--- src/rtl/pipeline_ctrl_pkg.sv ---
// Shared definitions for the pipeline stall/flush sequencer.
//   ctrl_state_t : sequencer state encoding (RUN=0, MEM_WAIT=1, FAULT=2)
//   REG_X0       : index of the hard-wired zero register
package pipe_ctrl_pkg;

  typedef enum logic [1:0] {
    ST_RUN      = 2'd0,
    ST_MEM_WAIT = 2'd1,
    ST_FAULT    = 2'd2
  } ctrl_state_t;

  localparam logic [4:0] REG_X0 = 5'd0;

endpackage

--- src/rtl/pipeline_ctrl_hazard_detect.sv ---
// Load-use hazard comparator (purely combinational).
//   id_rs1/id_rs2, id_uses_rs1/id_uses_rs2 : source operands of the ID instruction
//   ex_rd, ex_RW, ex_MR                    : destination / write / load flags of EX
//   load_use                               : ID needs a value a load in EX has not produced yet
module hazard_detect
  import pipe_ctrl_pkg::*;
(
  input  logic [4:0] id_rs1,
  input  logic [4:0] id_rs2,
  input  logic       id_uses_rs1,
  input  logic       id_uses_rs2,
  input  logic [4:0] ex_rd,
  input  logic       ex_RW,
  input  logic       ex_MR,
  output logic       load_use
);

  logic rs1_hit;
  logic rs2_hit;

  assign rs1_hit  = id_uses_rs1 & (id_rs1 == ex_rd);
  assign rs2_hit  = id_uses_rs2 & (id_rs2 == ex_rd);
  // Writes to x0 are discarded, so they never create a dependency.
  assign load_use = ex_MR & ex_RW & (ex_rd != REG_X0) & (rs1_hit | rs2_hit);

endmodule

--- src/rtl/pipeline_ctrl.sv ---
// Stall/flush sequencer for the 5-stage RV32 pipeline.
// Resolves data-memory wait, taken-branch redirect and load-use hazards,
// detects data-memory timeouts and keeps saturating stall/flush counters.
//   clk, rst                       : clock, synchronous active-high reset
//   id_*, ex_*                     : hazard inputs from the ID and EX stages
//   mem_MR, mem_MW, dmem_ready     : data-memory access in MEM and its handshake
//   *_en, *_flush                  : pipeline register controls (flush dominates enable)
//   ctrl_state                     : current sequencer state
//   mem_fault                      : sticky data-memory timeout indication
//   stall_cnt, flush_cnt           : saturating performance counters
module pipeline_ctrl
  import pipe_ctrl_pkg::*;
#(
  parameter int unsigned MEM_TIMEOUT = 15,
  parameter int unsigned CNT_W       = 16
) (
  input  logic             clk,
  input  logic             rst,
  input  logic [4:0]       id_rs1,
  input  logic [4:0]       id_rs2,
  input  logic             id_uses_rs1,
  input  logic             id_uses_rs2,
  input  logic [4:0]       ex_rd,
  input  logic             ex_RW,
  input  logic             ex_MR,
  input  logic             ex_branch_taken,
  input  logic             mem_MR,
  input  logic             mem_MW,
  input  logic             dmem_ready,
  output logic             pc_en,
  output logic             if_id_en,
  output logic             id_ex_en,
  output logic             ex_mem_en,
  output logic             mem_wb_en,
  output logic             if_id_flush,
  output logic             id_ex_flush,
  output logic             ex_mem_flush,
  output logic             mem_wb_flush,
  output logic [1:0]       ctrl_state,
  output logic             mem_fault,
  output logic [CNT_W-1:0] stall_cnt,
  output logic [CNT_W-1:0] flush_cnt
);

  ctrl_state_t state;
  logic [7:0]  wait_cnt;
  logic        load_use;
  logic        mem_stall;
  logic        branch_flush;

  hazard_detect u_hazard_detect (
    .id_rs1      (id_rs1),
    .id_rs2      (id_rs2),
    .id_uses_rs1 (id_uses_rs1),
    .id_uses_rs2 (id_uses_rs2),
    .ex_rd       (ex_rd),
    .ex_RW       (ex_RW),
    .ex_MR       (ex_MR),
    .load_use    (load_use)
  );

  assign mem_stall  = (mem_MR | mem_MW) & ~dmem_ready;
  assign ctrl_state = state;
  assign mem_fault  = (state == ST_FAULT) & ~rst;

  // Priority: reset, fault freeze, memory wait, branch redirect, load-use bubble.
  always_comb begin
    pc_en        = 1'b1;
    if_id_en     = 1'b1;
    id_ex_en     = 1'b1;
    ex_mem_en    = 1'b1;
    mem_wb_en    = 1'b1;
    if_id_flush  = 1'b0;
    id_ex_flush  = 1'b0;
    ex_mem_flush = 1'b0;
    mem_wb_flush = 1'b0;
    branch_flush = 1'b0;
    if (rst) begin
      {pc_en, if_id_en, id_ex_en, ex_mem_en, mem_wb_en} = '0;
      {if_id_flush, id_ex_flush, ex_mem_flush, mem_wb_flush} = '1;
    end else if (state == ST_FAULT) begin
      {pc_en, if_id_en, id_ex_en, ex_mem_en, mem_wb_en} = '0;
    end else if (mem_stall) begin
      // EX is frozen, so a pending branch or load-use re-evaluates on release.
      {pc_en, if_id_en, id_ex_en, ex_mem_en, mem_wb_en} = '0;
      mem_wb_flush = 1'b1;
    end else if (ex_branch_taken) begin
      // The ID instruction is squashed, which also resolves any load-use on it.
      if_id_flush  = 1'b1;
      id_ex_flush  = 1'b1;
      branch_flush = 1'b1;
    end else if (load_use) begin
      pc_en       = 1'b0;
      if_id_en    = 1'b0;
      id_ex_flush = 1'b1;
    end
  end

  always_ff @(posedge clk) begin
    if (rst) begin
      state     <= ST_RUN;
      wait_cnt  <= '0;
      stall_cnt <= '0;
      flush_cnt <= '0;
    end else begin
      unique case (state)
        ST_RUN: begin
          if (mem_stall) begin
            state    <= ST_MEM_WAIT;
            wait_cnt <= 8'd1;
          end
        end
        ST_MEM_WAIT: begin
          if (dmem_ready) begin
            state    <= ST_RUN;
            wait_cnt <= '0;
          end else if (mem_stall && wait_cnt == 8'(MEM_TIMEOUT)) begin
            state <= ST_FAULT;
          end else if (wait_cnt != '1) begin
            wait_cnt <= wait_cnt + 8'd1;
          end
        end
        ST_FAULT: state <= ST_FAULT;
        default:  state <= ST_RUN;
      endcase
      if (state != ST_FAULT && !pc_en && stall_cnt != '1)
        stall_cnt <= stall_cnt + 1'b1;
      if (branch_flush && flush_cnt != '1)
        flush_cnt <= flush_cnt + 1'b1;
    end
  end

endmodule

--- config.mk ---
export PLATFORM = ihp-sg13g2
export DESIGN_NAME = pipeline_ctrl
export DESIGN_NICKNAME = d
export VERILOG_FILES = /design/src/rtl/pipeline_ctrl_pkg.sv /design/src/rtl/pipeline_ctrl_hazard_detect.sv /design/src/rtl/pipeline_ctrl.sv
export SDC_FILE = /design/constraint.sdc
export NUM_CORES = 1
export LEC_CHECK = 0
export ABC_AREA = 0
export ABC_CLOCK_PERIOD_IN_PS = 1600
export BUFFER_PORTS_ARGS = -buffer_cell sg13g2_buf_2
export CAP_MARGIN = 25
export CORE_UTILIZATION = 56
export CTS_BUF_LIST = sg13g2_buf_8
export DETAILED_ROUTE_END_ITERATION = 6
export GPL_ROUTABILITY_DRIVEN = 1
export PLACE_DENSITY_LB_ADDON = 0.08
export SYNTH_ARGS = -nofsm -noshare
export SYNTH_HDL_FRONTEND = slang
export SYNTH_HIERARCHICAL = 1
export SYNTH_SLANG_ARGS = --single-unit
--- constraint.sdc ---
create_clock -name clk -period 1.6 [get_ports clk]
set_clock_uncertainty 0.15 [all_clocks]
set_input_delay 0.08 -clock clk [delete_from_list [all_inputs] [get_ports clk]]
set_output_delay 0.08 -clock clk [all_outputs]
set_load 0.005 [all_outputs]
==> metrics.yaml, run 1 <==
status: "finished, final reports clean"
drt_iter0_drc: 182
io_buffers: 68
drv_cap: 0
fmax_mhz: 682
insertion_delay_ns: 0.17
setup_viol: 0
hpwlAfterDp_um: 7640
ir_drop_mv: 4.67
fin_nets: 463
yosys-top-cells-area: "dfrbpq_1, a21oi_1, nor2_1"
r2r_end: "stall_cnt[10]"
die_area_sq_um: 16100
critical_path.max_stage_delay_ns: 0.21
slowest_stage: "nor3_1"
period_share: 0.916
ys_types: 33
rsz0062_at_grt: "false"
cp-startpoint: "ex_rd[2]"
power_mw: 2.33
ant_nets: 0
place_worst_setup_slack_ns: -0.0369
path_buf_inv: 2
area_growth_pct: 26.3
r2r_start: "stall_cnt[2]"
numCtsBuffers: 9
clockRootBuffer: "buf_8"
cts_tree: "done"
die_y_um: 127
wl_per_cell_um: 21.4
cp_data_required_time_ns: 1.50
first_pass_iters: 4
postSynthAreaPerCell_sq_um: 15.4
slew_violations: 0
clk_pin_slew_worst_paths_ns: 0.03
cp.arrival_ns: 1.37
diodes: 0
hold_depth: 4
fanout_violations: 0
tightest_slew_ns: 0.423
placed_cell_area_sq_um: 5650
final_cell_area_sq_um: 5950
post_layout_nonfiller_instances: 442
ys_ff_latch: 42
drc: 0
routed_wl_um: 9450
ios: 69
core-area_sq_um: 7930
num_tap_cells: 0
endpoint_kind: "flop"
path_class: "input pin to flop"
rr_worst_depth: 5
antenna_found_initial: 0
grt_max_degree: 9
final_hold_viol_count: 0
cts_buffer_depth: 2
vias: 2486
power.density_nw_per_um2: 392
final.min_clock_period_ns: 1.47
hp-class: "input pin to flop"
gp_congestion: 0.494
min_to: "ctrl_state[1]"
worst_slack_ns: 0.134
track_usage: 0.0858
critPathMaxFanout: 7
min_from: "dmem_ready"
p_leak_nw: 153
numClockSinks: 42
start_util: 0.594
cp_num_cells: 10
yosysSeqAreaShare: 0.437
grt_pass1_wl_um: 15500
synth_area_sq_um: 4710
r2r_slack_ns: 0.16
avgViaCountPerCell: 5.62
worstPathCellList: "buf_2, xor2_1, nor4_2, nand3_1, a21oi_2, a221oi_1, buf_4, nor3_1, and4_1, nor3_1"
drive_gt1_frac: 0.201
synthCells: 305
grt_pass1_vias: 2517
die_w_um: 127
yosysWarnings: 4
cp_top_family: "simple AND/OR/NAND/NOR gates"
critPathLaunchType: "input pin"
gr-total-overflow: 0
synth.top_cell.area_share: 0.437
slew_headroom: 0.831
dp_cells: 423
htree_levels: 3
crit_top_cell: "nor3_1"
synth_top_cell_by_area: "dfrbpq_1"
rows: 23
## per-stage QoR
stage / hold WS, ns / TNS (ns) / util
floorplan: 0.0635 / 0 / -
CTS: 0.0901 / 0 / 0.748
finish: 0.102 / 0 / 0.750
global placement: 0.131 / 0 / 0.713
global route: 0.111 / 0 / 0.750
detailed placement: 0.134 / -0.163 / 0.713
## cells in the final DEF (no fill, tap or decap), types with 2 or more instances in the layout
cell type and instances:
dfrbpq_1 42, a21oi_1 24, a221oi_1 7, or3_1 3, or2_1 2, nand3_1 24, tiehi 42, and2_1 5
nand2b_1 7, buf_4 2, nor4_1 7, and4_1 5, nor3_1 17, or2_2 2, inv_1 25, nand4_1 7
nand3b_1 2, a21o_1 5, mux2_1 8, nor2_1 30, and3_1 5, o21ai_1 13, nand2_1 14, nor2b_1 13
buf_1 22, buf_2 70, nor4_2 3, xnor2_1 11, xor2_1 10, or4_1 2, buf_8 9
## power by group
part           total [mW]  switching, mW  internal [mW]
registers            1.45         0.0101           1.44
clock network       0.707          0.282          0.424
logic               0.173         0.0945         0.0789
total                2.33          0.387           1.94
## cells by family after synthesis
logic type | count (synthesis) | share of synthesized area
AO/OA/AOI/OAI | 50 | 0.108
XOR/XNOR | 21 | 0.0647
buffers and inverters | 33 | 0.0535
flip-flops | 42 | 0.437
multiplexers | 8 | 0.0308
other | 1 | 0.00154
AND/OR/NAND/NOR | 150 | 0.304
## worst reg2reg max path: stages, from the launching register on
cell      delay [ns]
dfrbpq_1        0.22
and4_1          0.25
nand4_1         0.27
nor4_1          0.25
xnor2_1         0.14
nor2_1          0.05
## layer usage
metal | wire [um] | GRT usage | vias to the layer above
Metal4 | 559 | 0.00148 | 2
Metal2 | 5570 | 0.251 | 1076
Metal3 | 3310 | 0.109 | 75
Metal1 | - | - | 1333
Metal5 | 3 | 0 | -
## cells in the mapped netlist
| cell | n |
|---|---|
| dfrbpq_1 | 42 |
| nor2_1 | 30 |
| a21oi_1 | 25 |
| nand3_1 | 24 |
| inv_1 | 19 |
| nor3_1 | 17 |
| nand2_1 | 14 |
| nor2b_1 | 13 |
| o21ai_1 | 13 |
| xnor2_1 | 11 |
| xor2_1 | 10 |
| mux2_1 | 8 |
| a221oi_1 | 7 |
| buf_1 | 7 |
| nand2b_1 | 7 |
| nand4_1 | 7 |
| nor4_1 | 7 |
| a21o_1 | 5 |
| and2_1 | 5 |
| and3_1 | 5 |
| and4_1 | 5 |
| buf_2 | 4 |
| nor4_2 | 3 |
| or3_1 | 3 |
| buf_8 | 2 |
| nand3b_1 | 2 |
| or2_1 | 2 |
| or2_2 | 2 |
| or4_1 | 2 |
| and3_2 | 1 |
| and4_2 | 1 |
| buf_4 | 1 |
| tiehi | 1 |
## worst max-delay path by stage
| stage | end |
|---|---|
| detailed placement | stall_cnt[14] |
| finish | stall_cnt[14] |
| global placement | stall_cnt[14] |
| CTS | flush_cnt[11] |
| global route | stall_cnt[4] |
| floorplan | stall_cnt[5] |
## state kept, by name, indices dropped and copies added (netlist names)
signal,count
stall_cnt,16
wait_cnt,8
ctrl_state,2
flush_cnt,16
## what timing repair did
item                       CTS  global route
gates cloned                 0             0
setup buffers                1             2
hold endpoints to repair     1             0
pin swaps                    0             2
setup endpoints to repair    1            16
hold buffers                 1             0
gates resized for setup      0             1
## layout make-up
type                       count  area, sq um
clock buffer                   9          212
clock inverter                 6         32.7
fill                         379         1980
inverter                      19          103
multi-input combinational    229         2400
sequential                    42         2060
tie                           42          305
timing repair buffer          95          840
Power figures use the tool's default switching activity.
==> run 2, diff against run 1 <==
Settings changed: CELL_PAD_IN_SITES_DETAIL_PLACEMENT set to 0, CELL_PAD_IN_SITES_GLOBAL_PLACEMENT set to 1, CORE_UTILIZATION 56 to 43.
==> metrics.yaml, run 2 (synthesis gave the netlist of run 1 again) <==
final_common_cell: "buf_2"
placed_cell_area_sq_um: 5680
critPathLaunchType: "flop"
fin_setup_tns_ns: 0
critical_path.max_stage_delay_ns: 0.24
grt_pass1_wl_um: 15600
rsz0062_at_grt: "false"
ir_drop_mv: 5.28
routed_wl_um: 9410
wl_metal3_um: 3600
final_hold_viol_count: 0
p_clk_frac: 0.303
worstPathCellList: "and4_2, and3_1, nand4_1, buf_1, or3_1, a21oi_1"
post_layout_nonfiller_instances: 448
fin_nets: 469
setup_viol: 0
cts_buffer_depth: 2
ios: 69
p_int_mw: 1.94
num_tap_cells: 0
endpoint_kind: "flop"
cts_tree: "done"
gr-total-overflow: 0
final_cell_mix: "buf_2, dfrbpq_1, tiehi"
diodes: 0
avgViaCountPerCell: 5.44
numClockSinks: 42
dp_cells: 428
final.min_clock_period_ns: 1.46
hold_ws_ns: 0.0760
fmax_mhz: 684
p_leak_nw: 311
htree_levels: 3
die_area_sq_um: 19500
cp_data_required_time_ns: 1.49
gp_congestion: 0.483
antenna_found_initial: 0
track_usage: 0.0696
grt_pass1_vias: 2569
hpwlAfterDp_um: 7570
hp-class: "input pin to flop"
area_growth_pct: 26.8
fin_util: 0.562
core-area_sq_um: 10600
path_buf_inv: 1
power.density_nw_per_um2: 390
reg_top3: "flush_cnt x16, stall_cnt x16, wait_cnt x8"
highest_layer: "Metal5"
power_switching_share: 0.166
place_worst_setup_slack_ns: -0.0759
die_w_um: 140
path_class: "flop to flop"
drt_iter0_drc: 122
clk_pin_slew_worst_paths_ns: 0.03
power_mw: 2.33
p_sw_uw: 387
rows: 27
grt_max_degree: 9
sequentialPowerShare: 0.622
numCtsBuffers: 9
critPathMaxFanout: 8
slowest_stage: "and4_2"
io_buffers: 68
drv_cap: 0
fanout_violations: 0
p_comb_frac: 0.074
clockRootBuffer: "buf_8"
wl_metal4_um: 147
first_pass_iters: 4
worst_slack_ns: 0.139
wl_per_cell_um: 21.0
period_share: 0.913
final_cell_area_sq_um: 5970
status: "finished, final reports clean"
start_util: 0.443
cp.arrival_ns: 1.35
wirelength_metal2_um: 5660
drc: 0
die_y_um: 140
slew_headroom: 0.892
vias: 2438
drive_gt1_frac: 0.196
insertion_delay_ns: 0.17
cts_hold_buf: 0
tightest_slew_ns: 0.272
slew_violations: 0
ant_nets: 0
cp_top_family: "simple AND/OR/NAND/NOR gates"
## run 2: changes by cell type in the layout (fill, tap and decap cells not counted), sizes merged
cell	change
buf	+7
dlygate4sd3	-1
## run 2: layout make-up
type | instances | area, sq um
clock buffers | 9 | 212
clock inverters | 6 | 32.7
fillers | 634 | 4660
inverters | 19 | 103
multi-input cells | 229 | 2400
flip-flops and latches | 42 | 2060
tie cells | 42 | 305
repair buffers | 101 | 862
## run 2: worst register-to-register path: stages, from the launching register on
cell	delay, ns
dfrbpq_1	0.22
and4_2	0.24
and3_1	0.21
nand4_1	0.12
buf_1	0.17
or3_1	0.16
a21oi_1	0.08
## run 2: path summary, 6_finish.rpt
| kind | from | endpoint | slack [ns] | depth (start not counted) |
|---|---|---|---|---|
| max | flush_cnt[2] | flush_cnt[12] | 0.14 | 6 |
| min | rst | flush_cnt[15] | 0.08 | 4 |
| max reg2reg | flush_cnt[2] | flush_cnt[12] | 0.14 | 6 |
| min reg2reg | wait_cnt[6] | wait_cnt[6] | 0.16 | 2 |
## run 2: power by group through the flow
| stage | sequential, mW | combinational [mW] | clock [mW] |
|---|---|---|---|
| after floorplan | 1.46 | 0.102 | 0 |
| after global placement | 1.46 | 0.168 | 0 |
| after detailed placement | 1.46 | 0.169 | 0 |
| after CTS | 1.45 | 0.170 | 0.733 |
| after global routing | 1.45 | 0.194 | 0.773 |
| final | 1.45 | 0.174 | 0.707 |
## run 2: what timing repair did
action	CTS	global route
gates resized for setup	0	2
setup buffers	0	5
setup endpoints to repair	0	18
## run 2: routing by layer
| layer | GRT usage | vias to the layer above |
|---|---|---|
| Metal2 | 0.191 | 1062 |
| Metal3 | 0.0991 | 32 |
| Metal1 | - | 1341 |
| Metal4 | 0 | 3 |
| Metal5 | 0 | - |
